**config.mk**
```make
export PLATFORM = ihp-sg13g2
export DESIGN_NAME = dmem_bridge
export DESIGN_NICKNAME = d
export VERILOG_FILES = /design/src/rtl/arm_mem_pkg.sv /design/src/rtl/dmem_bridge.sv
export SDC_FILE = /design/constraint.sdc
export NUM_CORES = 1
export LEC_CHECK = 0
export BUFFER_PORTS_ARGS = -buffer_cell sg13g2_buf_2
export CAP_MARGIN = 20
export CORE_ASPECT_RATIO = 1.25
export CORE_UTILIZATION = 52
export CTS_BUF_LIST = sg13g2_buf_8
export CTS_CLUSTER_DIAMETER = 60
export DETAILED_ROUTE_END_ITERATION = 7
export HOLD_SLACK_MARGIN = 0.12
export PLACE_DENSITY = 0.95
export SLEW_MARGIN = 20
export SYNTH_ARGS = -nofsm -noshare
export SYNTH_HDL_FRONTEND = slang
export SYNTH_SLANG_ARGS = --single-unit
```
**constraint.sdc**
```tcl
create_clock -name clk -period 3.2 [get_ports clk]
set_input_delay 0.32 -clock clk [delete_from_list [all_inputs] [get_ports clk]]
set_output_delay 0.32 -clock clk [all_outputs]
set_load 0.02 [all_outputs]
```
**src/rtl/arm_mem_pkg.sv**
```systemverilog
// Shared types and sizes for the data-memory bridge.
// Holds the bridge state encoding, bus widths and the default timeout.
package arm_mem_pkg;

    localparam int ADDR_W = 32;
    localparam int DATA_W = 32;
    localparam int TIMEOUT_CYCLES_DFLT = 64;

    typedef enum logic [1:0] {
        IDLE = 2'd0,
        REQ  = 2'd1,
        DONE = 2'd2
    } state_e;

endpackage

```
**src/rtl/dmem_bridge.sv**
```systemverilog
// Bridges single-cycle datapath loads/stores onto a valid/ready bus.
// Optional REQ-state timeout is enabled by defining DMEM_BRIDGE_TIMEOUT_EN.
module dmem_bridge
    import arm_mem_pkg::*;
#(
    parameter int TIMEOUT_CYCLES = TIMEOUT_CYCLES_DFLT
) (
    input  logic              clk,
    input  logic              reset,
    input  logic              MemWrite,
    input  logic              MemRead,
    input  logic [ADDR_W-1:0] Addr,
    input  logic [DATA_W-1:0] WriteData,
    output logic [DATA_W-1:0] ReadData,
    output logic              Stall,
    output logic              MemErr,
    output logic              bus_valid,
    output logic              bus_write,
    output logic [ADDR_W-1:0] bus_addr,
    output logic [DATA_W-1:0] bus_wdata,
    input  logic              bus_ready,
    input  logic [DATA_W-1:0] bus_rdata,
    input  logic              bus_err
);

    state_e            state_q, state_d;
    logic              bus_write_q, bus_write_d;
    logic [ADDR_W-1:0] bus_addr_q, bus_addr_d;
    logic [DATA_W-1:0] bus_wdata_q, bus_wdata_d;
    logic [DATA_W-1:0] rdata_q, rdata_d;
    logic              err_q, err_d;
    logic              served_q, served_d;
    logic              req, misal, take, bad, expired;

`ifdef DMEM_BRIDGE_TIMEOUT_EN
    localparam int CNT_W = $clog2(TIMEOUT_CYCLES + 1);

    logic [CNT_W-1:0] cnt_q, cnt_d;

    // Count consecutive REQ cycles; cleared whenever REQ is left.
    always_comb begin
        expired = (state_q == REQ) && (cnt_q == CNT_W'(TIMEOUT_CYCLES - 1));
        cnt_d = '0;
        if (state_q == REQ && !bus_ready && !expired) begin
            cnt_d = cnt_q + 1'b1;
        end
    end

    // Timeout counter register.
    always_ff @(posedge clk or posedge reset) begin
        if (reset) begin
            cnt_q <= '0;
        end else begin
            cnt_q <= cnt_d;
        end
    end
`else
    wire [31:0] unused_timeout = TIMEOUT_CYCLES;
    assign expired = 1'b0;
`endif

    // Request decode and next-state / capture logic.
    always_comb begin
        req   = MemWrite | MemRead;
        misal = |Addr[1:0];
        take  = (state_q == IDLE) && req && !served_q && !misal;
        bad   = (state_q == IDLE) && req && !served_q && misal;

        state_d     = state_q;
        bus_write_d = bus_write_q;
        bus_addr_d  = bus_addr_q;
        bus_wdata_d = bus_wdata_q;
        rdata_d     = rdata_q;
        err_d       = err_q;
        served_d    = served_q;

        unique case (state_q)
            IDLE: begin
                if (take) begin
                    state_d     = REQ;
                    bus_write_d = MemWrite;
                    bus_addr_d  = {Addr[ADDR_W-1:2], 2'b00};
                    bus_wdata_d = WriteData;
                end else if (!req) begin
                    served_d = 1'b0;
                end
            end
            REQ: begin
                if (bus_ready) begin
                    state_d = DONE;
                    err_d   = bus_err;
                    if (!bus_write_q) begin
                        rdata_d = bus_rdata;
                    end
                end else if (expired) begin
                    state_d = DONE;
                    err_d   = 1'b1;
                    rdata_d = '0;
                end
            end
            DONE: begin
                state_d  = IDLE;
                served_d = 1'b1;
            end
            default: begin
                state_d = IDLE;
            end
        endcase
    end

    // State and captured-transaction registers.
    always_ff @(posedge clk or posedge reset) begin
        if (reset) begin
            state_q     <= IDLE;
            bus_write_q <= 1'b0;
            bus_addr_q  <= '0;
            bus_wdata_q <= '0;
            rdata_q     <= '0;
            err_q       <= 1'b0;
            served_q    <= 1'b0;
        end else begin
            state_q     <= state_d;
            bus_write_q <= bus_write_d;
            bus_addr_q  <= bus_addr_d;
            bus_wdata_q <= bus_wdata_d;
            rdata_q     <= rdata_d;
            err_q       <= err_d;
            served_q    <= served_d;
        end
    end

    assign bus_valid = (state_q == REQ);
    assign bus_write = bus_write_q;
    assign bus_addr  = bus_addr_q;
    assign bus_wdata = bus_wdata_q;
    assign Stall     = take || (state_q == REQ);
    assign MemErr    = bad || ((state_q == DONE) && err_q);
    assign ReadData  = bad ? '0 : rdata_q;

endmodule

```
==> Word-level counts from Yosys, hierarchy flattened <==
Index checks and enable logic that the tools add are counted.
{ "word_totals": {"register_bits": 99, "inputBits": 102, "out_inout_bits": 100, "word_cells": 42} }
{ "op_classes": {"n_eq_ne": 6, "mux": 10, "bitwise": 2, "n_reduce_logical": 17} }
{ "ops": {"columns": ["op", "n"], "rows": [
  ["$mux W32", 3],
  ["$ne A2 B2 Y1 const B", 3],
  ["$reduce_and A2 Y1", 3],
  ["$reduce_and A3 Y1", 2],
  ["$logic_and A1 B1 Y1", 5],
  ["$mux W2", 2],
  ["$pmux W2 S2", 1],
  ["$mux W1", 3],
  ["$eq A2 B1 Y1 const B", 1],
  ["$eq A2 B2 Y1 const B", 1],
  ["$logic_not A1 Y1", 2],
  ["$logic_not A2 Y1", 1],
  ["$logic_or A1 B1 Y1", 2],
  ["$ne A2 B1 Y1 const B", 1],
  ["$pmux W1 S2", 1],
  ["$reduce_bool A2 Y1", 1],
  ["$reduce_or A2 Y1", 1],
  ["$not A1 Y1", 1],
  ["$or A1 B1 Y1", 1]
]} }

==> Depth between registers and ports, before layout <==
Gate-level depths: netlist (run 1).
{ "depth": {"word_depth": 6, "ltp_mapped": 5, "ltp_nobuf": 3} }

==> Worst setup path before layout (run 1) <==
OpenSTA, ideal clock, no wires.
{ "synth_path": {"path_type": "input port to output port", "start": "input MemWrite", "end": "output ReadData[20]", "t_arrival_ns": 0.879, "required_ns": 2.880, "path_slack_ns": 2.001, "path_stages": 5, "n_path_buf": 2, "path_cell_list": "or2_1 -> nand3b_1 -> buf_1 -> buf_1 -> and2_1"} }
{ "synth_between": {"elab_chain_len": 5} }
{ "synth_rtl": {"columns": ["element", "line", "rtl"], "rows": [
  ["from (decl)", "dmem_bridge.sv:10", "input logic MemWrite,"],
  ["$or A1 B1 Y1", "dmem_bridge.sv:64", "req = MemWrite | MemRead;"],
  ["$logic_and A1 B1 Y1 (3 in series)", "dmem_bridge.sv:67", "bad = (state_q == IDLE) && req && !served_q && misal;"],
  ["$mux W32", "dmem_bridge.sv:138", "assign ReadData = bad ? '0 : rdata_q;"],
  ["to (decl)", "dmem_bridge.sv:14", "output logic [DATA_W-1:0] ReadData,"]
]} }
No other way between the ends.

==> Worst setup path after layout (run 1) <==
{ "layout_path": {"start": "register state_q[0]", "end": "output ReadData[21]"} }
{ "layout_between": {"elab_chain_len": 5} }
{ "layout_rtl": {"columns": ["element", "line", "rtl"], "rows": [
  ["from (decl)", "dmem_bridge.sv:26", "state_e state_q, state_d;"],
  ["from (signal assigned)", "dmem_bridge.sv:122", "state_q <= state_d;"],
  ["$logic_not A2 Y1", "dmem_bridge.sv:67", null],
  ["$logic_and A1 B1 Y1 (3 in series)", "dmem_bridge.sv:67", null],
  ["$mux W32", "dmem_bridge.sv:138", null]
]} }
No other way between the ends.

==> summary.txt, run 1 <==
status: complete, but fails checks
failing checks: fanout limit
worst rel slew slack: 0.892
Initial Utilization: 0.537
total power: 4.87 mW
Mapped Area: 0.00726 mm^2
IO Count: 202
fmax: 0.606 GHz
antenna viol nets, final: 0
CP endpoint kind: primary output
vias: 2686
Final Instance Count excl. Fillers: 508
Metal2 wire length: 8540 um
WL Metal3: 7220 um
CTS tree: built
CTS buffer count: 17
fillcell total: 566
tap cells: 0
flops & latches, synth: 99
Arrival @ worst endpoint: 1330 ps
Die ar.: 0.0235 mm^2
CTS Buffer Depth: 2
max-fanout violation count: 1
data required time of the worst path: 2880 ps
final slew viol count: 0
DR WL Metal4: 19 um
Worst-path clk slew: 30 ps
wire per inst: 31.1 um
Chip Width: 141 um
Hold WS: 254 ps
antenna violations before repair: 0
Skew-Pair Late Insertion Delay: 230 ps
Max Cap Viol: 0
Final Util: 0.708
Placed Instances: 478
diodes inserted: 0
IO Port Bufs: 199
area grow syn2layout: 31.8%
worst slew pin tran: 272 ps
RSZ-0062 raised after global routing: no
Iteration-0 DRC Markers: 82
leakage power: 328 nW
Post-CTS Setup Inserts: 0
DRC: 0
wirelength, routed: 15800 um
die height: 167 um
Final Cycle Share: 0.516
placed cell areas: 0.00910 mm^2
pwr dens: 508 mW/mm^2
post-cts repair resize count: 0
Clock Sinks: 99
Seq/Total Area, Yosys: 0.668
first-pass GRT wire length: 23200 um
Final Cell Area: 0.00957 mm^2
Worst setup SP type: flop
final setup TNS: 0 ps
Ys Warns: 1
count of cell types in the netlist: 17
grt ovf: 0
Core ar.: 0.0135 mm^2
pre-CTS setup slack: 1500 ps
nets: 599
row count: 34
post-DP HPWL: 13400 um
DRT Pass-1 Iters: 4
Max Fanout on Critical Path: 8
setup violators final: 0
Final Skew: 4.44 ps
post-DR vias/cell: 5.29
Syn Inst Count: 262
vias in the first global route: 3021
Root Buffer: buf_8
HP Class: input pin to flop
Tmin final: 1650 ps
CTS H-tree depth: 4
Total Routing Usage GR: 0.0914
share of cells above drive strength 1: 0.433
Crit Path Category: flop to primary output
largest net degree at the start of global routing: 17
final worst slack: 1550 ps
Max VDD drop: 3.61 mV
Avg Cell Area, Syn: 27.7 um^2
routability cong.: 0.606
cts hold-fix bufs: 0
Final Hold Vio Count: 0
worst paths after layout:
kind,startpoint,endpoint,slack [ps],depth (start not counted)
setup reg to reg,state_q[0],rdata_q[27],1660,6
hold reg to reg,bus_addr[22],bus_addr[22],310,1
setup / recovery,state_q[0],ReadData[21],1550,6
min in group asynchronous,reset,rdata_q[26],600,3
max in group asynchronous,reset,rdata_q[31],2070,5
hold / removal,bus_ready,state_q[0],250,2
cells in the mapped netlist, drive strengths merged:
library cell	count	area share
mux2	96	0.24
buf	16	0.029
nand2	3	0.0030
inv	4	0.0030
and2	32	0.040
nor2	2	0.0025
tielo	1	0.0010
nand3b	3	0.0052
nor3	1	0.0022
or2	1	0.0012
nand3	1	0.0012
o21ai	3	0.0037
dfrbpq	99	0.67
kinds of logic (layout without fill, tap and decap cells):
| family | Yosys count | in the layout | share of synthesized area |
|---|---|---|---|
| DFF | 99 | 99 | 0.668 |
| AOI/OAI and AO/OA | 3 | 3 | 0.00375 |
| other | 1 | 2 | 0.00100 |
| and+or+nand+nor | 43 | 43 | 0.0555 |
| muxes | 96 | 96 | 0.240 |
| buffers and inverters | 20 | 265 | 0.0320 |
cell type report:
| type | instances | area (um^2) | share of cell area |
|---|---|---|---|
| multi-input combinational | 142 | 2170 | 0.227 |
| clock inverter | 13 | 70.8 | 0.00739 |
| tie | 2 | 14.5 | 0.00152 |
| timing repair buffer | 231 | 2040 | 0.213 |
| inverter | 4 | 21.8 | 0.00227 |
| sequential | 99 | 4850 | 0.507 |
| clock buffer | 17 | 401 | 0.0419 |
flip-flops by register name (all words and copies together), names as in the netlist:
register,cells
err_q,1
served_q,1
state_q,2
bus_wdata,32
bus_addr,30
rdata_q,32
bus_write,1
critical path, cell delays in order, from the launching register on:
cell	delay, ps
dfrbpq_1	220
nor3_2	120
nand3b_1	230
buf_1	180
buf_1	150
and2_1	110
buf_2	100
report_power, final:
part	internal, mW	total (mW)	switching, mW
registers	2.50	2.72	0.218
clock network	0.399	0.692	0.293
logic	0.733	1.45	0.722
placed cells by master, fill, tap and decap left out:
| master | netlist | final |
|---|---|---|
| buf_8 | 3 | 17 |
| or2_1 | 1 | 1 |
| nor2_1 | 1 | 1 |
| nand3b_1 | 3 | 3 |
| mux2_1 | 96 | 96 |
| buf_2 | 1 | 201 |
| dfrbpq_1 | 99 | 99 |
| and2_1 | 32 | 32 |
| nor3_2 | 1 | 1 |
| nand3_1 | 1 | 1 |
| tielo | 1 | 2 |
| nor2_2 | 1 | 1 |
| nand2_1 | 3 | 3 |
| buf_1 | 6 | 30 |
| inv_1 | 4 | 17 |
| o21ai_1 | 3 | 3 |
routing by layer:
layer,GRT usage,part of all wire
Metal2,0.226,0.54
Metal3,0.148,0.46
Metal4,0,0.0012
Metal5,0,0
Power figures use the tool's default switching activity.
==> inputs of run 2 (changes only) <==
Settings changed: ABC_AREA set to 1, CORE_UTILIZATION 52 to 45, PLACE_DENSITY 0.95 to 0.86.
Clock period 3.2 ns to 1.5 ns, I/O delays scaled along.
==> run 2 against run 1 <==
Compared with the run above:
- the flow still finishes with violations (fanout limit)
- register-to-register slack lost 1400 ps
- die area grew 22%
- hold slack lost 120 ps
- clock skew shrank 2.1 ps
- power grew 120%
- largest power group unchanged
- clock-buffer cell count is the same
- final cell count grew 67%
- largest cell class unchanged
==> summary.txt, run 2 <==
Max VDD drop: 15.2 mV (was 3.61 mV)
Crit Path Category: input pin to primary output (was flop to primary output)
Final Instance Count excl. Fillers: 850 (was 508)
final slew viol count: 0 (unchanged)
most common cell in the netlist: nand2_1 (was dfrbpq_1)
failing checks: fanout limit (unchanged)
count of cell types in the netlist: 16 (was 17)
CTS Buffer Depth: 2 (unchanged)
Mapped Area: 0.00807 mm^2 (was 0.00726 mm^2)
Crit. Startpoint: MemWrite (was state_q[0])
leading cell types by count after synthesis: 160 x nand2_1, 99 x dfrbpq_1, 63 x nand4_1, 39 x inv_1, 37 x o21ai_1 (was 99 x dfrbpq_1, 96 x mux2_1, 32 x and2_1, 6 x buf_1, 6 x buf_4)
final setup TNS: 0 ps (unchanged)
DRT Pass-1 Iters: 4 (unchanged)
Syn Inst Count: 481 (was 262)
Max Cap Viol: 0 (unchanged)
antenna violations before repair: 0 (unchanged)
Final Util: 0.693 (was 0.708)
grt ovf: 0 (unchanged)
CP endpoint: ReadData[9] (was ReadData[21])
total power: 10.8 mW (was 4.87 mW)
data required time of the worst path: 1350 ps (was 2880 ps)
worst r2r dst: bus_wdata[18] (was rdata_q[27])
Skew-Pair Late Insertion Delay: 230 ps (about the same)
Worst Reg-to-Reg Cells: 5 (was 6)
wirelength, routed: 24200 um (was 15800 um)
tap cells: 0 (unchanged)
Root Buffer: buf_8 (unchanged)
CTS H-tree depth: 4 (unchanged)
CTS tree: built (unchanged)
IO Count: 202 (unchanged)
Reg2Reg Launch Point: state_q[0] (unchanged)
Die ar.: 0.0286 mm^2 (was 0.0235 mm^2)
Avg Cell Area, Syn: 16.8 um^2 (was 27.7 um^2)
Cells on Worst Hold Path: 3 (was 2)
post-DR vias/cell: 5.72 (was 5.29)
worst slew pin tran: 232 ps (was 272 ps)
Final Cycle Share: 0.972
Final Cell Area: 0.0122 mm^2 (was 0.00957 mm^2)
max-fanout violation count: 1 (unchanged)
flops & latches, synth: 99 (unchanged)
leakage power: 450 nW (was 328 nW)
DRC: 0 (unchanged)
status: complete, but fails checks (unchanged)
nets: 941 (was 599)
largest net degree at the start of global routing: 17 (unchanged)
diodes inserted: 0 (unchanged)
Yosys top cell by area: dfrbpq_1 (unchanged)
Tmin final: 1460 ps
post-DP HPWL: 16500 um (was 13400 um)
Iteration-0 DRC Markers: 392 (was 82)
fillcell total: 766 (was 566)
RSZ-0062 raised after global routing: yes (was no)
vias: 4862 (was 2686)
routability cong.: 0.617 (was 0.606)
largest cells by area after synthesis: dfrbpq_1 60%, nand2_1 14%, nand4_1 8.5% (was dfrbpq_1 67%, mux2_1 24%, and2_1 4.0%)
Worst setup SP type: input pin (was flop)
flop-to-flop setup slack: 270 ps (was 1660 ps)
Worst-path clk slew: 30 ps (about the same)
fmax: 0.686 GHz
Final Hold Vio Count: 0 (unchanged)
Final Skew: 2.33 ps (was 4.44 ps)
post-synth top area share: 0.601 (was 0.668)
most frequent cells in the layout: 205 x buf_2, 160 x nand2_1, 99 x dfrbpq_1 (was 201 x buf_2, 99 x dfrbpq_1, 96 x mux2_1)
Core ar.: 0.0175 mm^2 (was 0.0135 mm^2)
Arrival @ worst endpoint: 1310 ps (was 1330 ps)
worst rel slew slack: 0.907 (was 0.892)
first-pass GRT wire length: 36000 um (was 23200 um)
Seq/Total Area, Yosys: 0.601 (was 0.668)
row count: 39 (was 34)
Total Routing Usage GR: 0.114 (was 0.0914)
CP endpoint kind: primary output (unchanged)
Max Fanout on Critical Path: 8 (unchanged)
register area: 0.00485 mm^2 (unchanged)
commonest non-fill, non-tap cell in the layout: buf_2 (unchanged)
setup violators final: 0 (unchanged)
Placed Instances: 722 (was 478)
antenna viol nets, final: 0 (unchanged)
Synth Flop Type: dfrbpq_1 (unchanged)
Chip Width: 155 um (was 141 um)
IO Port Bufs: 199 (unchanged)
pwr dens: 890 mW/mm^2 (was 508 mW/mm^2)
Ys Warns: 1 (unchanged)
placed cell areas: 0.0101 mm^2 (was 0.00910 mm^2)
CTS buffer count: 17 (unchanged)
share of cells above drive strength 1: 0.279 (was 0.433)
vias in the first global route: 4879 (was 3021)
die height: 185 um (was 167 um)
Multi-input gate area: 0.00252 mm^2 (was 0.00217 mm^2)
wire per inst: 28.5 um (was 31.1 um)
Initial Utilization: 0.460 (was 0.537)
HP Class: input pin to flop (unchanged)
Clock Sinks: 99 (unchanged)
area grow syn2layout: 50.7% (was 31.8%)
run 2: cell count changes after synthesis, sizes merged:
| cell | before | now |
|---|---|---|
| and2 | 32 | 0 |
| buf | 16 | 40 |
| inv | 4 | 39 |
| mux2 | 96 | 0 |
| nand2 | 3 | 162 |
| nand2b | 0 | 1 |
| nand3 | 1 | 2 |
| nand3b | 3 | 0 |
| nand4 | 0 | 63 |
| nor2 | 2 | 36 |
| o21ai | 3 | 37 |
| or2 | 1 | 0 |
run 2: logic make-up (layout without fill, tap and decap cells):
group / after synthesis / count (layout) / share of synthesized area
AND/OR/NAND/NOR: 265 / 265 / 0.271
flip-flops: 99 / 99 / 0.601
buffers and inverters: 79 / 447 / 0.0852
AO/OA/AOI/OAI: 37 / 37 / 0.0416
other: 1 / 2 / 0.000899
run 2: per-layer routing:
layer,up-vias,GRT usage,wire [um],part of all wire
Metal1,2368,-,-,-
Metal2,2242,0.303,12600,0.52
Metal3,252,0.158,9840,0.41
Metal4,0,0.0163,1810,0.075
Metal5,-,0,0,0
run 2: how the worst min path moves through the flow:
stage,startpoint,end,slack (ps)
2_1_floorplan,bus_ready,state_q[0],230
3_3_place_gp,bus_wdata[27],bus_wdata[27],280
3_5_place_dp,bus_wdata[27],bus_wdata[27],280
4_1_cts,Addr[20],bus_addr[20],120
5_1_grt,Addr[20],bus_addr[20],130
6_report,Addr[20],bus_addr[20],130
run 2: stage by stage:
step,hold slack (ps),setup WS (ps)
2_1_floorplan,231,277
3_3_place_gp,277,310
3_5_place_dp,278,252
4_1_cts,122,10.6
5_1_grt,130,-50.0
6_report,135,41.5
run 2: repair_timing:
action	CTS	global route
endpoints found under the hold margin	96	0
resized for setup	0	6
endpoints found under the setup margin	0	34
hold buffers	95	0
setup buffers	0	3
run 2: critical path: stages:
cell and delay, ps:
dlygate4sd3_1 360, buf_2 90, nand2b_1 100, nand2_2 80, nor2_2 180, buf_1 170, nor2_1 70, buf_2 100
run 2: power by group:
group | internal (mW) | total, mW | switching, mW
registers | 5.31 | 5.71 | 0.398
clock network | 0.852 | 1.51 | 0.658
logic | 1.41 | 3.60 | 2.19
run 2: cell type report:
cell class / instances / area share
clock inverter: 13 / 0.00582
sequential: 99 / 0.399
tie: 2 / 0.00119
clock buffer: 17 / 0.0330
multi-input combinational: 302 / 0.208
timing repair buffer: 378 / 0.336
inverter: 39 / 0.0176
==> inputs of run 3 (changes only) <==
Settings changed: ABC_AREA 1 to unset, CORE_UTILIZATION 45 to 44.
==> run 3 against run 2 <==
Compared with the run above:
- the run still ends with fanout limit unresolved
- clock skew is 0.51 ps lower
- non-clock buffer count decreased by 44
- critical path type is now flop to primary output
- first-iteration DRC count down 63%
- largest power group unchanged
- fmax is 2.9% higher
- flip-flop and latch count is the same
- via count down 33%
- highest routed layer unchanged
- die area is 6.3% lower
- design area down 7.9%
- clock-buffer cell count unchanged
- hold slack got worse by 3.2 ps
- clock power about the same
- power down 1.7%
==> summary.txt, run 3 (same netlist as run 1, synthesis figures left out) <==
Reg2Reg Launch Point: state_q[0] (unchanged)
CP peak stage delay: 220 ps (was 360 ps)
worst r2r dst: rdata_q[12] (was bus_wdata[18])
leakage power: 418 nW (was 450 nW)
CTS Buffer Depth: 2 (unchanged)
diodes inserted: 0 (unchanged)
IO Count: 202 (unchanged)
share of cells above drive strength 1: 0.370 (was 0.279)
Placed Instances: 485 (was 722)
data required time of the worst path: 1350 ps (about the same)
die height: 179 um (was 185 um)
area grow syn2layout: 54.2% (was 50.7%)
most frequent cells in the layout: 205 x buf_2, 99 x dfrbpq_1, 96 x mux2_1 (was 205 x buf_2, 160 x nand2_1, 99 x dfrbpq_1)
post-DP HPWL: 13000 um (was 16500 um)
routability cong.: 0.639 (was 0.617)
final slew viol count: 0 (unchanged)
Final Skew: 1.82 ps (was 2.33 ps)
Initial Utilization: 0.454 (was 0.460)
fillcell total: 637 (was 766)
register area: 0.00485 mm^2 (unchanged)
Worst setup SP type: flop (was input pin)
fmax: 0.706 GHz (was 0.686 GHz)
max-fanout violation count: 1 (unchanged)
nets: 702 (was 941)
hold_sp: WriteData[14] (was Addr[20])
final setup TNS: 0 ps (unchanged)
HP Class: input pin to flop (unchanged)
Core ar.: 0.0160 mm^2 (was 0.0175 mm^2)
CTS H-tree depth: 4 (unchanged)
Final Util: 0.701 (was 0.693)
Chip Width: 150 um (was 155 um)
Hold Crit Endpoint: bus_wdata[14] (was bus_addr[20])
pwr dens: 950 mW/mm^2 (was 890 mW/mm^2)
Crit. Startpoint: state_q[0] (was MemWrite)
CP endpoint kind: primary output (unchanged)
Worst-path clk slew: 30 ps (about the same)
commonest non-fill, non-tap cell in the layout: buf_2 (unchanged)
IO Port Bufs: 199 (unchanged)
Die ar.: 0.0268 mm^2 (was 0.0286 mm^2)
Tmin final: 1420 ps (was 1460 ps)
Cells on Worst Hold Path: 2 (was 3)
Max VDD drop: 13.7 mV (was 15.2 mV)
Root Buffer: buf_8 (unchanged)
slowest CP cell: dfrbpq_1 (was dlygate4sd3_1)
row count: 37 (was 39)
largest net degree at the start of global routing: 17 (unchanged)
vias: 3258 (was 4862)
Final Hold Vio Count: 0 (unchanged)
flop-to-flop setup slack: 280 ps (was 270 ps)
Iteration-0 DRC Markers: 145 (was 392)
antenna violations before repair: 0 (unchanged)
failing checks: fanout limit (unchanged)
wirelength, routed: 19200 um (was 24200 um)
DRT Pass-1 Iters: 4 (unchanged)
Final Cycle Share: 0.945 (was 0.972)
most frequent CP cell: buf_2 (unchanged)
Skew-Pair Late Insertion Delay: 230 ps (about the same)
Max Fanout on Critical Path: 8 (unchanged)
antenna viol nets, final: 0 (unchanged)
tap cells: 0 (unchanged)
Multi-input gate area: 0.00217 mm^2 (was 0.00252 mm^2)
grt ovf: 0 (unchanged)
status: complete, but fails checks (unchanged)
Max Cap Viol: 0 (unchanged)
Total Routing Usage GR: 0.0944 (was 0.114)
post-DR vias/cell: 5.33 (was 5.72)
setup violators final: 0 (unchanged)
vias in the first global route: 3453 (was 4879)
CTS buffer count: 17 (unchanged)
first-pass GRT wire length: 27200 um (was 36000 um)
DRC: 0 (unchanged)
worst slew pin tran: 236 ps (was 232 ps)
Final Instance Count excl. Fillers: 611 (was 850)
Arrival @ worst endpoint: 1270 ps (was 1310 ps)
Clock Sinks: 99 (unchanged)
CP Cell Sequence: nor3_2 > nand3b_1 > buf_2 > buf_1 > and2_1 > buf_2 (was dlygate4sd3_1 > buf_2 > nand2b_1 > nand2_2 > nor2_2 > buf_1 > nor2_1 > buf_2)
Worst Reg-to-Reg Cells: 4 (was 5)
CTS tree: built (unchanged)
Crit Path Category: flop to primary output (was input pin to primary output)
worst rel slew slack: 0.906 (was 0.907)
wire per inst: 31.4 um (was 28.5 um)
[run 3: how the worst max path moves through the flow]
stage | to | slack [ps]
floorplan | bus_addr[10] | 280
global placement | ReadData[19] | 290
detailed placement | bus_addr[14] | 260
CTS | ReadData[16] | 70
global route | ReadData[12] | -20
finish | ReadData[25] | 80
[run 3: timing repair]
action                                 4_1_cts  5_1_grt
setup endpoints to repair                    0       16
endpoints found under the hold margin       91        4
hold buffers                                91        4
gates resized for setup                      0        1
setup buffers                                0        1
[run 3: area by class of cell]
cell class	count	share of cell area
Clock buffer	17	0.0358
Clock inverter	13	0.00632
Inverter	4	0.00211
Multi-Input combinational cell	142	0.194
Sequential cell	99	0.433
Tie cell	2	0.00130
Timing Repair Buffer	334	0.327
[run 3: worst max-delay path, delay by kind of cell (launching register included)]
family / cells / cell delay (ps)
buffers and inverters: 3 / 410
flip-flops: 1 / 220
AND/OR/NAND/NOR: 3 / 410
[run 3: per-stage QoR]
| stage | hold WS, ps | instance area (um^2) | setup slack, ps | power (mW) |
|---|---|---|---|---|
| after CTS | 120 | 11100 | 72.1 | 10.6 |
| final | 132 | 11200 | 83.2 | 10.6 |
| after global routing | 122 | 11200 | -18.8 | 11.1 |
| after global placement | 296 | 9160 | 292 | 8.89 |
| after detailed placement | 309 | 9160 | 259 | 8.98 |
| after floorplan | 232 | 7270 | 277 | 7.58 |
[run 3: power breakdown]
group          internal, mW  switching [mW]
logic                  1.71            1.64
registers              5.33           0.463
clock network         0.852           0.634
[run 3: routing by layer]
| metal | GRT usage | wire length [um] | vias to the layer above |
|---|---|---|---|
| Metal5 | 0 | 0 | - |
| Metal4 | 0.00136 | 451 | 0 |
| Metal3 | 0.128 | 7310 | 62 |
| Metal2 | 0.263 | 11400 | 1527 |
| Metal1 | - | - | 1669 |
